[config.mk]
export PLATFORM = ihp-sg13g2
export DESIGN_NAME = dds_lut_scheduler
export DESIGN_NICKNAME = d
export VERILOG_FILES = /design/src/rtl/dds_lut_scheduler.sv
export SDC_FILE = /design/constraint.sdc
export NUM_CORES = 1
export LEC_CHECK = 0
export ABC_AREA = 1
export BUFFER_PORTS_ARGS = -buffer_cell sg13g2_buf_1
export CAP_MARGIN = 5
export CELL_PAD_IN_SITES_DETAIL_PLACEMENT = 1
export CELL_PAD_IN_SITES_GLOBAL_PLACEMENT = 1
export CORE_AREA = 18 18 322 325
export DETAILED_ROUTE_END_ITERATION = 12
export DIE_AREA = 0 0 340 343
export GPL_TIMING_DRIVEN = 0
export PLACE_DENSITY = 0.44
export SLEW_MARGIN = 20
export SYNTH_ARGS = -nofsm -noshare
export SYNTH_HDL_FRONTEND = slang
export SYNTH_SLANG_ARGS = --single-unit
export TNS_END_PERCENT = 100
[constraint.sdc]
create_clock -name clk -period 2.52 [get_ports clk]
set_input_delay 0.126 -clock clk [delete_from_list [all_inputs] [get_ports clk]]
set_output_delay 0.126 -clock clk [all_outputs]
set_load 0.01 [all_outputs]
[src/rtl/dds_lut_scheduler.sv]
// dds_lut_scheduler: time-multiplexes one registered quarter-wave sine LUT
// among NUM_CH DDS channels visited round-robin.
// Each channel has its own phase accumulator and frequency tuning word.
// The top two phase bits choose the quadrant.
// The LUT address is mirrored in quadrants 1 and 3.
// The sample is negated in quadrants 2 and 3.
// Latency from issue to sample_out is 2 cycles.
// Optional build macro: DDS_PHASE_OFFSET_EN adds per-channel phase offset
// registers, which are written through poff_we/poff_ch/poff_data.
module dds_lut_scheduler #(
   parameter int NUM_CH      = 4,
   parameter int CH_WIDTH    = 2,
   parameter int PHASE_WIDTH = 24,
   parameter int LUT_AW      = 8,
   parameter int LUT_DW      = 8
) (
   input  logic                       clk,
   input  logic                       rst,
   input  logic                       enable,
   input  logic                       ftw_we,
   input  logic [CH_WIDTH-1:0]        ftw_ch,
   input  logic [PHASE_WIDTH-1:0]     ftw_data,
`ifdef DDS_PHASE_OFFSET_EN
   input  logic                       poff_we,
   input  logic [CH_WIDTH-1:0]        poff_ch,
   input  logic [PHASE_WIDTH-1:0]     poff_data,
`endif
   output logic [LUT_AW-1:0]          lut_addr,
   input  logic [LUT_DW-1:0]          lut_data,
   output logic signed [LUT_DW:0]     sample_out,
   output logic [CH_WIDTH-1:0]        sample_ch,
   output logic                       sample_valid
);

   localparam int SH = PHASE_WIDTH - LUT_AW - 2;

   logic [PHASE_WIDTH-1:0] acc [NUM_CH];
   logic [PHASE_WIDTH-1:0] ftw [NUM_CH];
`ifdef DDS_PHASE_OFFSET_EN
   logic [PHASE_WIDTH-1:0] poff [NUM_CH];
`endif

   logic [CH_WIDTH-1:0] slot;
   logic [LUT_AW+1:0]   phase_top;
   logic [1:0]          quad;
   logic [LUT_AW-1:0]   idx;
   logic [LUT_AW-1:0]   fold_addr;

   logic                s1_valid, s2_valid;
   logic                s1_neg, s2_neg;
   logic [CH_WIDTH-1:0] s1_ch, s2_ch;
   logic [LUT_DW:0]     mag;

   // Select the issuing channel's phase and keep only the quadrant/index bits
   always_comb begin
      logic [PHASE_WIDTH-1:0] ph;
      ph = '0;
      for (int i = 0; i < NUM_CH; i++) begin
         if (slot == CH_WIDTH'(i)) begin
`ifdef DDS_PHASE_OFFSET_EN
            ph = acc[i] + poff[i];
`else
            ph = acc[i];
`endif
         end
      end
      phase_top = (LUT_AW+2)'(ph >> SH);
      quad      = phase_top[LUT_AW+1:LUT_AW];
      idx       = phase_top[LUT_AW-1:0];
      fold_addr = quad[0] ? ~idx : idx;
   end

   // Per-channel tuning words and accumulators. The increment reads the old FTW
   // when a write and an issue hit the same channel on one edge.
   always_ff @(posedge clk) begin
      if (rst) begin
         for (int i = 0; i < NUM_CH; i++) begin
            acc[i] <= '0;
            ftw[i] <= '0;
         end
      end else begin
         for (int i = 0; i < NUM_CH; i++) begin
            if (ftw_we && ftw_ch == CH_WIDTH'(i))
               ftw[i] <= ftw_data;
            if (enable && slot == CH_WIDTH'(i))
               acc[i] <= acc[i] + ftw[i];
         end
      end
   end

`ifdef DDS_PHASE_OFFSET_EN
   // Per-channel phase offsets. These change only the folded phase, never the accumulator.
   always_ff @(posedge clk) begin
      if (rst) begin
         for (int i = 0; i < NUM_CH; i++)
            poff[i] <= '0;
      end else begin
         for (int i = 0; i < NUM_CH; i++)
            if (poff_we && poff_ch == CH_WIDTH'(i))
               poff[i] <= poff_data;
      end
   end
`endif

   // Round-robin slot counter, which advances only on enabled cycles
   always_ff @(posedge clk) begin
      if (rst)
         slot <= '0;
      else if (enable)
         slot <= (slot == CH_WIDTH'(NUM_CH-1)) ? '0 : slot + 1'b1;
   end

   // Issue stage: register the LUT address, sign, channel tag, and valid flag. A stall inserts a bubble.
   always_ff @(posedge clk) begin
      if (rst) begin
         lut_addr <= '0;
         s1_valid <= 1'b0;
         s1_neg   <= 1'b0;
         s1_ch    <= '0;
      end else begin
         s1_valid <= enable;
         if (enable) begin
            lut_addr <= fold_addr;
            s1_neg   <= quad[1];
            s1_ch    <= slot;
         end
      end
   end

   // Keep the sign, tag, and valid flag aligned with the LUT's registered read data
   always_ff @(posedge clk) begin
      if (rst) begin
         s2_valid <= 1'b0;
         s2_neg   <= 1'b0;
         s2_ch    <= '0;
      end else begin
         s2_valid <= s1_valid;
         s2_neg   <= s1_neg;
         s2_ch    <= s1_ch;
      end
   end

   assign mag = {1'b0, lut_data};

   // Output stage: apply the sign. Negating zero yields zero. The output holds when no sample is valid.
   always_ff @(posedge clk) begin
      if (rst) begin
         sample_out   <= '0;
         sample_ch    <= '0;
         sample_valid <= 1'b0;
      end else begin
         sample_valid <= s2_valid;
         if (s2_valid) begin
            sample_out <= s2_neg ? -mag : mag;
            sample_ch  <= s2_ch;
         end
      end
   end

endmodule

==> results_dict.tcl, run 1 <==
set metrics [dict create \
    reg2reg_depth 28 \
    powerDensity_mw_per_mm2 312 \
    timing.rr.start "acc[1][0]$_SDFFCE_PN0P_" \
    h-tree-depth 2 \
    n_antenna_cell 0 \
    status "finished clean" \
    grt_pass1_vias 11800 \
    cts_tree "done" \
    cts_buffers 33 \
    r2r_setup_slack_ns 0.22 \
    max-cap-violations 0 \
    route.detailed.drc 0 \
    wl_per_cell_um 28.1 \
    cts_root_buf "buf_16" \
    cts_buffer_depth 3 \
    num_rows 80 \
    p_leak_nw 3970 \
    relSlewSlack_pct 82.4 \
    vias 10800 \
    required_ns 2.66 \
    gp_congestion 0.477 \
    report.final.setup_viol 0 \
    total_power_mw 8.38 \
    initial_utilization_pct 24.9 \
    fin_crit_sh_pct 91.3 \
    slew_violations 0 \
    ys_warn_count 1 \
    setup.worst_path.end "acc[1][10]$_SDFFCE_PN0P_" \
    taps 0 \
    drt-total-wl_um 56700 \
    syn_area_per_cell_um2 13.9 \
    worstSetupStartpointType "flop" \
    timing.rr.end "acc[1][10]$_SDFFCE_PN0P_" \
    hold_ws_ns 0.0856 \
    yosys.area.top_type "dfrbpq_1" \
    avgViaCountPerCell 5.35 \
    fin_crit_ns 2.30 \
    grt_max_degree 9 \
    cts_sinks 222 \
    hold_viol 0 \
    ir_drop_mv 7.38 \
    cp.arrival_ns 2.44 \
    hold_class "in -> reg" \
    max_clock_freq_mhz 434 \
    fp.dieH_um 343 \
    die_area_mm2 0.117 \
    syn-instance-count 1637 \
    die_width_um 340 \
    antenna_found_initial 0 \
    synth_seq_cells 222 \
    netlist.area_leader.share_pct 47.6 \
    drt_iter0_drc 296 \
    syn2layout_area_growth_pct 17.7 \
    firstDrtPassIters 4 \
    critPathLaunch "acc[1][0]$_SDFFCE_PN0P_" \
    cp_slowest_cell "dfrbpq_2" \
    clock_latency_ns 0.27 \
    yosysUniqueCellTypes 27 \
    drv_fanout 0 \
    layout-drive-gt1-share_pct 7.93 \
    fp.coreArea_mm2 0.0917 \
    ys_top_cells_by_area "dfrbpq_1, nand2_1, o21ai_1" \
    gr-total-overflow 0 \
    worst_slew_pin_slew_ns 0.442 \
    portBuffers 56 \
    dp_hpwl_um 45100 \
    path_class "reg -> reg" \
    num_io_pins 58 \
    crit_top_cell "buf_1" \
    nNetsFinal 2057 \
    grtUsageTotal_pct 6.39 \
    netlist_area_mm2 0.0228 \
    clk_pin_slew_ns 0.03 \
    end_kind "flop" \
    synth-seq-area-share_pct 47.6 \
    ant_nets 0 \
    grt_pass1_wl_um 84500 \
    cp_max_fo 3 \
    skew_ns 0.00645 \
    slowest_delay_ns 0.19 \
]
[through the flow]
step / setup WS, ns / setup TNS, ns / std cells / cell area (µm²) / utilization, %
5_1_grt: -0.0822 / -0.120 / 2018 / 26900 / 29.3
4_1_cts: 0.171 / 0 / 1990 / 26700 / 29.1
3_3_place_gp: 0.203 / 0 / 1914 / 24800 / 27.1
3_5_place_dp: 0.190 / 0 / 1956 / 25100 / 27.4
6_report: 0.218 / 0 / 2018 / 26900 / 29.3
2_1_floorplan: 0.608 / 0 / 1858 / 24400 / -
[synth_stat cells]
cell,count
nand2_1,395
dfrbpq_1,222
o21ai_1,236
and2_1,9
nand3b_1,2
a22oi_1,19
nor3_1,2
nand2b_2,13
a221oi_1,1
nor2b_1,21
a21oi_1,64
xnor2_1,26
buf_4,4
nor2_2,2
nor2_1,120
inv_2,3
tiehi,1
buf_8,1
nand2b_1,35
nand2_2,92
inv_1,181
or2_1,16
buf_1,45
xor2_1,55
a21o_1,8
nand3_1,63
a21oi_2,1
[cell type report]
cell class	instances	area [µm²]
plain buffers	50	408
clock buffers	33	1500
clock inverters	1	7.26
fillers	6893	64900
inverters	184	1010
multi-input cells	1180	10500
flip-flops and latches	222	10900
tie cells	222	1610
repair buffers	126	914
[placed cells by master, fill, tap and decap left out, types with 35 or more instances in the layout]
master,Yosys,layout
o21ai_1,236,236
buf_1,45,171
inv_1,181,181
nand2b_1,35,35
xor2_1,55,55
nor2_1,120,120
nand3_1,63,63
nand2_1,395,391
nand2_2,92,96
a21oi_1,64,64
tiehi,1,222
dfrbpq_1,222,216
[logic make-up (layout without fill, tap and decap cells)]
group | Yosys count | count (layout) | synth area share [%]
AND/OR/NAND/NOR | 770 | 770 | 27.6
buffers and inverters | 234 | 394 | 6.20
flip-flops | 222 | 222 | 47.6
AO/OA/AOI/OAI | 329 | 329 | 13.4
other | 1 | 222 | 0.0318
XOR/XNOR | 81 | 81 | 5.15
[worst min path at each step]
stage / startpoint / end / slack, ns / cells after the start
global placement: s1_valid$_SDFF_PP0_ / s2_valid$_SDFF_PP0_ / 0.25 / 1
CTS: lut_data[0] / sample_out[0]$_SDFFE_PP0P_ / 0.04 / 3
detailed placement: s1_valid$_SDFF_PP0_ / s2_valid$_SDFF_PP0_ / 0.25 / 1
finish: lut_data[0] / sample_out[0]$_SDFFE_PP0P_ / 0.09 / 3
floorplan: lut_data[0] / sample_out[0]$_SDFFE_PP0P_ / 0.24 / 2
global route: lut_data[0] / sample_out[0]$_SDFFE_PP0P_ / 0.07 / 3
[power breakdown]
part,switching [mW],internal (mW),total [mW]
registers,0.0426,4.89,4.93
logic,0.297,0.116,0.413
clock network,1.12,1.91,3.04
[worst max-delay path, delay by kind of cell, from the launching register on]
kind            cells  cell delay (ns)
simple gates       12             0.84
compound gates      4             0.38
flops               1             0.19
buf+inv            12             0.76
[metal layers]
metal   wire length, µm  up-vias  GRT usage [%]
Metal5                0        -              0
Metal3            27800       37           11.4
Metal2            28600     4840           14.5
Metal4              310        0              0
Metal1                -     5917              -
[sequential cells by signal, indices dropped and copies added, names as in the netlist, 2 cells and up]
signal      flops
sample_ch       2
sample_out      9
acc            96
lut_addr        8
s1_ch           2
s2_ch           2
slot            2
ftw            96
[timing repair]
| item | in CTS | in global routing |
|---|---|---|
| endpoints found under the setup margin | 0 | 8 |
| resized for setup | 0 | 10 |
| hold buffers | 0 | 0 |
| setup buffers | 0 | 28 |
| hold endpoints to repair | 0 | 0 |
No activity file was read; power rests on OpenSTA's default activity.
==> inputs of run 2 (changes only) <==
--- a/config.mk
+++ b/config.mk
@@ -7,7 +7,7 @@
 export LEC_CHECK = 0
 export ABC_AREA = 1
 export BUFFER_PORTS_ARGS = -buffer_cell sg13g2_buf_1
-export CAP_MARGIN = 5
+export CAP_MARGIN = 40
 export CELL_PAD_IN_SITES_DETAIL_PLACEMENT = 1
 export CELL_PAD_IN_SITES_GLOBAL_PLACEMENT = 1
 export CORE_AREA = 18 18 322 325
==> constraint.sdc (replaced) <==
create_clock -name clk -period 2.9 [get_ports clk]
set_input_delay 0.145 -clock clk [delete_from_list [all_inputs] [get_ports clk]]
set_output_delay 0.145 -clock clk [all_outputs]
set_load 0.01 [all_outputs]
==> results_dict.tcl, run 2 (synthesis results as in run 1) <==
set metrics [dict create \
    dp_cells 1956 \
    die_width_um 340 \
    fp.coreArea_mm2 0.0917 \
    slew_violations 0 \
    dp_hpwl_um 45100 \
    path_class "reg -> reg" \
    max_clock_freq_mhz 440 \
    grtUsageTotal_pct 6.39 \
    wl_per_cell_um 28.3 \
    p_leak_nw 3990 \
    placed_area_mm2 0.0251 \
    hold_viol 0 \
    critical_path_buf_inv_count 0 \
    critPathLaunch "ftw[3][0]$_SDFFCE_PN0P_" \
    antenna_found_initial 0 \
    hold_buffers 0 \
    clk_pin_slew_ns 0.03 \
    crit_top_cell "nand2_2" \
    cts_buffers 33 \
    cts_root_buf "buf_16" \
    num_io_pins 58 \
    nFillCells 6883 \
    num_rows 80 \
    n_antenna_cell 0 \
    report.final.setup_viol 0 \
    cts_buffer_depth 3 \
    fp.dieH_um 343 \
    final_common_cell "nand2_1" \
    crit_family "simple AND/OR/NAND/NOR gates" \
    sequentialPowerShare_pct 58.8 \
    taps 0 \
    avgViaCountPerCell 5.37 \
    relSlewSlack_pct 81.7 \
    reg.largest.list "acc (96), ftw (96), sample_out (9)" \
    layout_common_cells "nand2_1, o21ai_1, dfrbpq_1, tiehi, inv_1" \
    power.switching_mw 1.27 \
    portBuffers 56 \
    rsz0062_at_grt "false" \
    firstDrtPassIters 4 \
    drt_iter0_drc 308 \
    slowest_delay_ns 0.21 \
    max-cap-violations 0 \
    cp.arrival_ns 2.42 \
    cts_setup_buffers 0 \
    hold_ws_ns 0.101 \
    p_int_mw 6.01 \
    required_ns 3.05 \
    end_kind "flop" \
    ir_drop_mv 6.44 \
    h-tree-depth 2 \
    cts_resized 0 \
    fin_crit_sh_pct 78.3 \
    clock_power_share_pct 36.2 \
    fin_crit_ns 2.27 \
    vias 10700 \
    grt_pass1_wl_um 84500 \
    gr-total-overflow 0 \
    syn2layout_area_growth_pct 16.7 \
    finalNonFillerCells 1990 \
    layout-drive-gt1-share_pct 7.54 \
    clock_latency_ns 0.27 \
    nNetsFinal 2029 \
    ant_nets 0 \
    cp_max_fo 4 \
    p_sw_share_pct 17.5 \
    worst_slew_pin_slew_ns 0.459 \
    hold_class "in -> reg" \
    final_cell_area_mm2 0.0267 \
    grt_max_degree 9 \
    cts_sinks 222 \
    die_area_mm2 0.117 \
    grt_pass1_vias 11800 \
    worstSetupStartpointType "flop" \
    initial_utilization_pct 24.9 \
    gp_congestion 0.477 \
    drv_fanout 0 \
    pwr-share-comb_pct 4.9 \
    setup_tns_ns 0 \
    status "finished clean" \
    cts_tree "done" \
    route.detailed.drc 0 \
    total_power_mw 7.28 \
    cp_slowest_cell "dfrbpq_1" \
    worstHoldStart "lut_data[0]" \
    drt-total-wl_um 56300 \
    timing.rr.start "ftw[3][0]$_SDFFCE_PN0P_" \
    powerDensity_mw_per_mm2 273 \
    skew_ns 0.00629 \
]
-- run 2: changes by cell type in the layout (fill, tap and decap cells not counted), sizes merged --
cell / delta
buf: -28
-- run 2: stage by stage --
step                      setup WS (ns)  utilization [%]
final                             0.629             29.1
after global routing              0.236             29.1
after CTS                         0.551             29.1
after detailed placement          0.570             27.4
after global placement            0.583             27.1
after floorplan                   0.988                -
-- run 2: worst paths after layout --
kind	end	slack (ns)	cells past startpoint
min reg2reg	s2_valid$_SDFF_PP0_	0.26	1
max	acc[3][22]$_SDFFCE_PN0P_	0.63	29
max reg2reg	acc[3][22]$_SDFFCE_PN0P_	0.63	29
min	sample_out[0]$_SDFFE_PP0P_	0.10	3
-- run 2: layout make-up --
class / instances / area (µm²) / share of cell area (%)
buffer: 50 / 408 / 1.53
tie: 222 / 1610 / 6.05
timing repair buffer: 98 / 711 / 2.67
inverter: 184 / 1010 / 3.78
clock inverter: 1 / 7.26 / 0.0272
multi-input combinational: 1180 / 10500 / 39.5
sequential: 222 / 10900 / 40.8
clock buffer: 33 / 1500 / 5.62
-- run 2: power by group through the flow --
stage,registers [mW],clock network (mW),logic (mW)
2_1_floorplan,4.31,0,0.218
4_1_cts,4.29,2.71,0.369
6_report,4.29,2.64,0.359
5_1_grt,4.29,2.83,0.418
3_3_place_gp,4.32,0,0.349
3_5_place_dp,4.32,0,0.367
-- run 2: per-layer routing --
layer	vias to the layer above	GRT usage, %	routed length (µm)	part of all wire, %
Metal1	5858	-	-	-
Metal2	4796	14.5	28400	51
Metal3	33	11.4	27700	49
Metal4	0	0	151	0.27
Metal5	-	0	0	0
-- run 2: tightest hold or removal path, delay by kind of cell --
kind	cells	cell delay [ns]
AOI/OAI and AO/OA	1	0.06
buffers and inverters	2	0.12
==> inputs of run 3 (changes only) <==
--- a/config.mk
+++ b/config.mk
@@ -14,7 +14,7 @@
 export DETAILED_ROUTE_END_ITERATION = 12
 export DIE_AREA = 0 0 340 343
 export GPL_TIMING_DRIVEN = 0
-export PLACE_DENSITY = 0.44
+export PLACE_DENSITY = 0.46
 export SLEW_MARGIN = 20
 export SYNTH_ARGS = -nofsm -noshare
 export SYNTH_HDL_FRONTEND = slang
==> constraint.sdc (replaced) <==
create_clock -name clk -period 2.05 [get_ports clk]
set_input_delay 0.1025 -clock clk [delete_from_list [all_inputs] [get_ports clk]]
set_output_delay 0.1025 -clock clk [all_outputs]
set_load 0.01 [all_outputs]
==> results_dict.tcl, run 3 (synthesis results as in run 1) <==
set metrics [dict create \
    grtUsageTotal_pct 7.69 \
    die_width_um 340 \
    gr-total-overflow 0 \
    min_to "sample_out[0]$_SDFFE_PP0P_" \
    powerDensity_mw_per_mm2 338 \
    dp_hpwl_um 44500 \
    reg.largest.list "acc (96), ftw (96), sample_out (9)" \
    nNetsFinal 2490 \
    clk_pin_slew_ns 0.03 \
    ant_nets 0 \
    fp.dieH_um 343 \
    max_clock_freq_mhz 394 \
    total_power_mw 10.3 \
    cts_sinks 222 \
    whs_path_depth 3 \
    slowest_delay_ns 0.19 \
    worstSetupStartpointType "flop" \
    grt_pass1_vias 14100 \
    layout-drive-gt1-share_pct 11.0 \
    fp.coreArea_mm2 0.0917 \
    timing.rr.end "acc[0][0]$_SDFFCE_PN0P_" \
    setup_tns_ns -3.86 \
    required_ns 2.18 \
    clock_latency_ns 0.27 \
    drt-total-wl_um 65700 \
    drv_fanout 0 \
    h-tree-depth 2 \
    drt_iter0_drc 395 \
    wl_per_cell_um 26.8 \
    portBuffers 56 \
    crit_top_cell "buf_1" \
    cp_slowest_cell "dfrbpq_2" \
    fin_crit_ns 2.54 \
    taps 0 \
    skew_ns 0.00695 \
    max-cap-violations 0 \
    relSlewSlack_pct 83.6 \
    cp.arrival_ns 2.66 \
    initial_utilization_pct 24.9 \
    layout_common_cells "buf_1, nand2_1, o21ai_1, tiehi, dfrbpq_1" \
    worstHoldStart "lut_data[0]" \
    r2r_setup_slack_ns -0.49 \
    cts_buffer_depth 3 \
    hold_buffers 0 \
    hold_ws_ns 0.0732 \
    rsz0062_at_grt "true" \
    placed_area_mm2 0.0251 \
    die_area_mm2 0.117 \
    end_kind "flop" \
    hold_class "in -> reg" \
    vias 12500 \
    gp_congestion 0.475 \
    n_antenna_cell 0 \
    antenna_found_initial 0 \
    place_ws_ns -0.333 \
    fin_crit_sh_pct 124 \
    dp_cells 1956 \
    status "complete, but fails checks" \
    grt_pass1_wl_um 102000 \
    slew_violations 0 \
    worst_slew_pin_slew_ns 0.410 \
    route.detailed.drc 0 \
    ir_drop_mv 4.36 \
    final_common_cell "buf_1" \
    syn2layout_area_growth_pct 33.9 \
    fin_ws_ns -0.485 \
    path_class "reg -> reg" \
    firstDrtPassIters 4 \
    cts_tree "done" \
    avgViaCountPerCell 5.10 \
    cts_buffers 33 \
    violations "negative setup slack" \
    num_rows 80 \
    final_cell_area_mm2 0.0306 \
    cp_max_fo 2 \
    timing.rr.start "ftw[0][0]$_SDFFCE_PN0P_" \
    report.final.setup_viol 27 \
    num_io_pins 58 \
    grt_max_degree 9 \
    reg2reg_depth 28 \
    post-route-util_pct 33.3 \
    cts_root_buf "buf_16" \
    hold_viol 0 \
    finalNonFillerCells 2451 \
    p_leak_nw 3720 \
]
==> run 3: area by class of cell <==
cell class	instances	area (µm²)
clock buffer	33	1500
inverter	184	1020
buffer	50	408
sequential	222	10900
clock inverter	1	7.26
fill	6946	61200
tie	222	1610
timing repair buffer	559	4390
multi-input combinational	1180	10700
==> run 3: metal layers <==
layer,global-route usage [%],vias up,routed length [µm]
Metal5,0,-,0
Metal4,0.343,0,1440
Metal3,11.9,120,29000
Metal2,19.3,5590,35300
Metal1,-,6780,-
==> run 3: how the worst max path moves through the flow <==
stage                                 start                       end  slack, ns
finish              ftw[0][0]$_SDFFCE_PN0P_   acc[0][0]$_SDFFCE_PN0P_      -0.49
global route        ftw[0][0]$_SDFFCE_PN0P_   acc[0][0]$_SDFFCE_PN0P_      -0.63
CTS                 acc[1][0]$_SDFFCE_PN0P_   acc[1][9]$_SDFFCE_PN0P_      -0.21
detailed placement  ftw[1][0]$_SDFFCE_PN0P_  acc[1][22]$_SDFFCE_PN0P_      -0.33
global placement    ftw[1][0]$_SDFFCE_PN0P_  acc[1][22]$_SDFFCE_PN0P_      -0.29
floorplan           ftw[2][0]$_SDFFCE_PN0P_  acc[2][22]$_SDFFCE_PN0P_       0.14
==> run 3: repair_timing <==
| item | 4_1_cts | 5_1_grt |
|---|---|---|
| setup buffers | 660 | 165 |
| cloned | 0 | 0 |
| pin swaps | 31 | 34 |
| endpoints found under the setup margin | 22 | 67 |
| resized for setup | 49 | 85 |
==> run 3: critical path: cells and delay by family, from the launching register on <==
| family | cells | cell delay [ns] |
|---|---|---|
| DFF | 1 | 0.19 |
| AOI/OAI and AO/OA | 1 | 0.06 |
| buffers and inverters | 25 | 1.98 |
| and+or+nand+nor | 2 | 0.17 |
==> run 3: report_power, final <==
group	switching (mW)	internal (mW)
Combinational	0.383	0.152
Clock	1.39	2.35
Sequential	0.0532	6.01
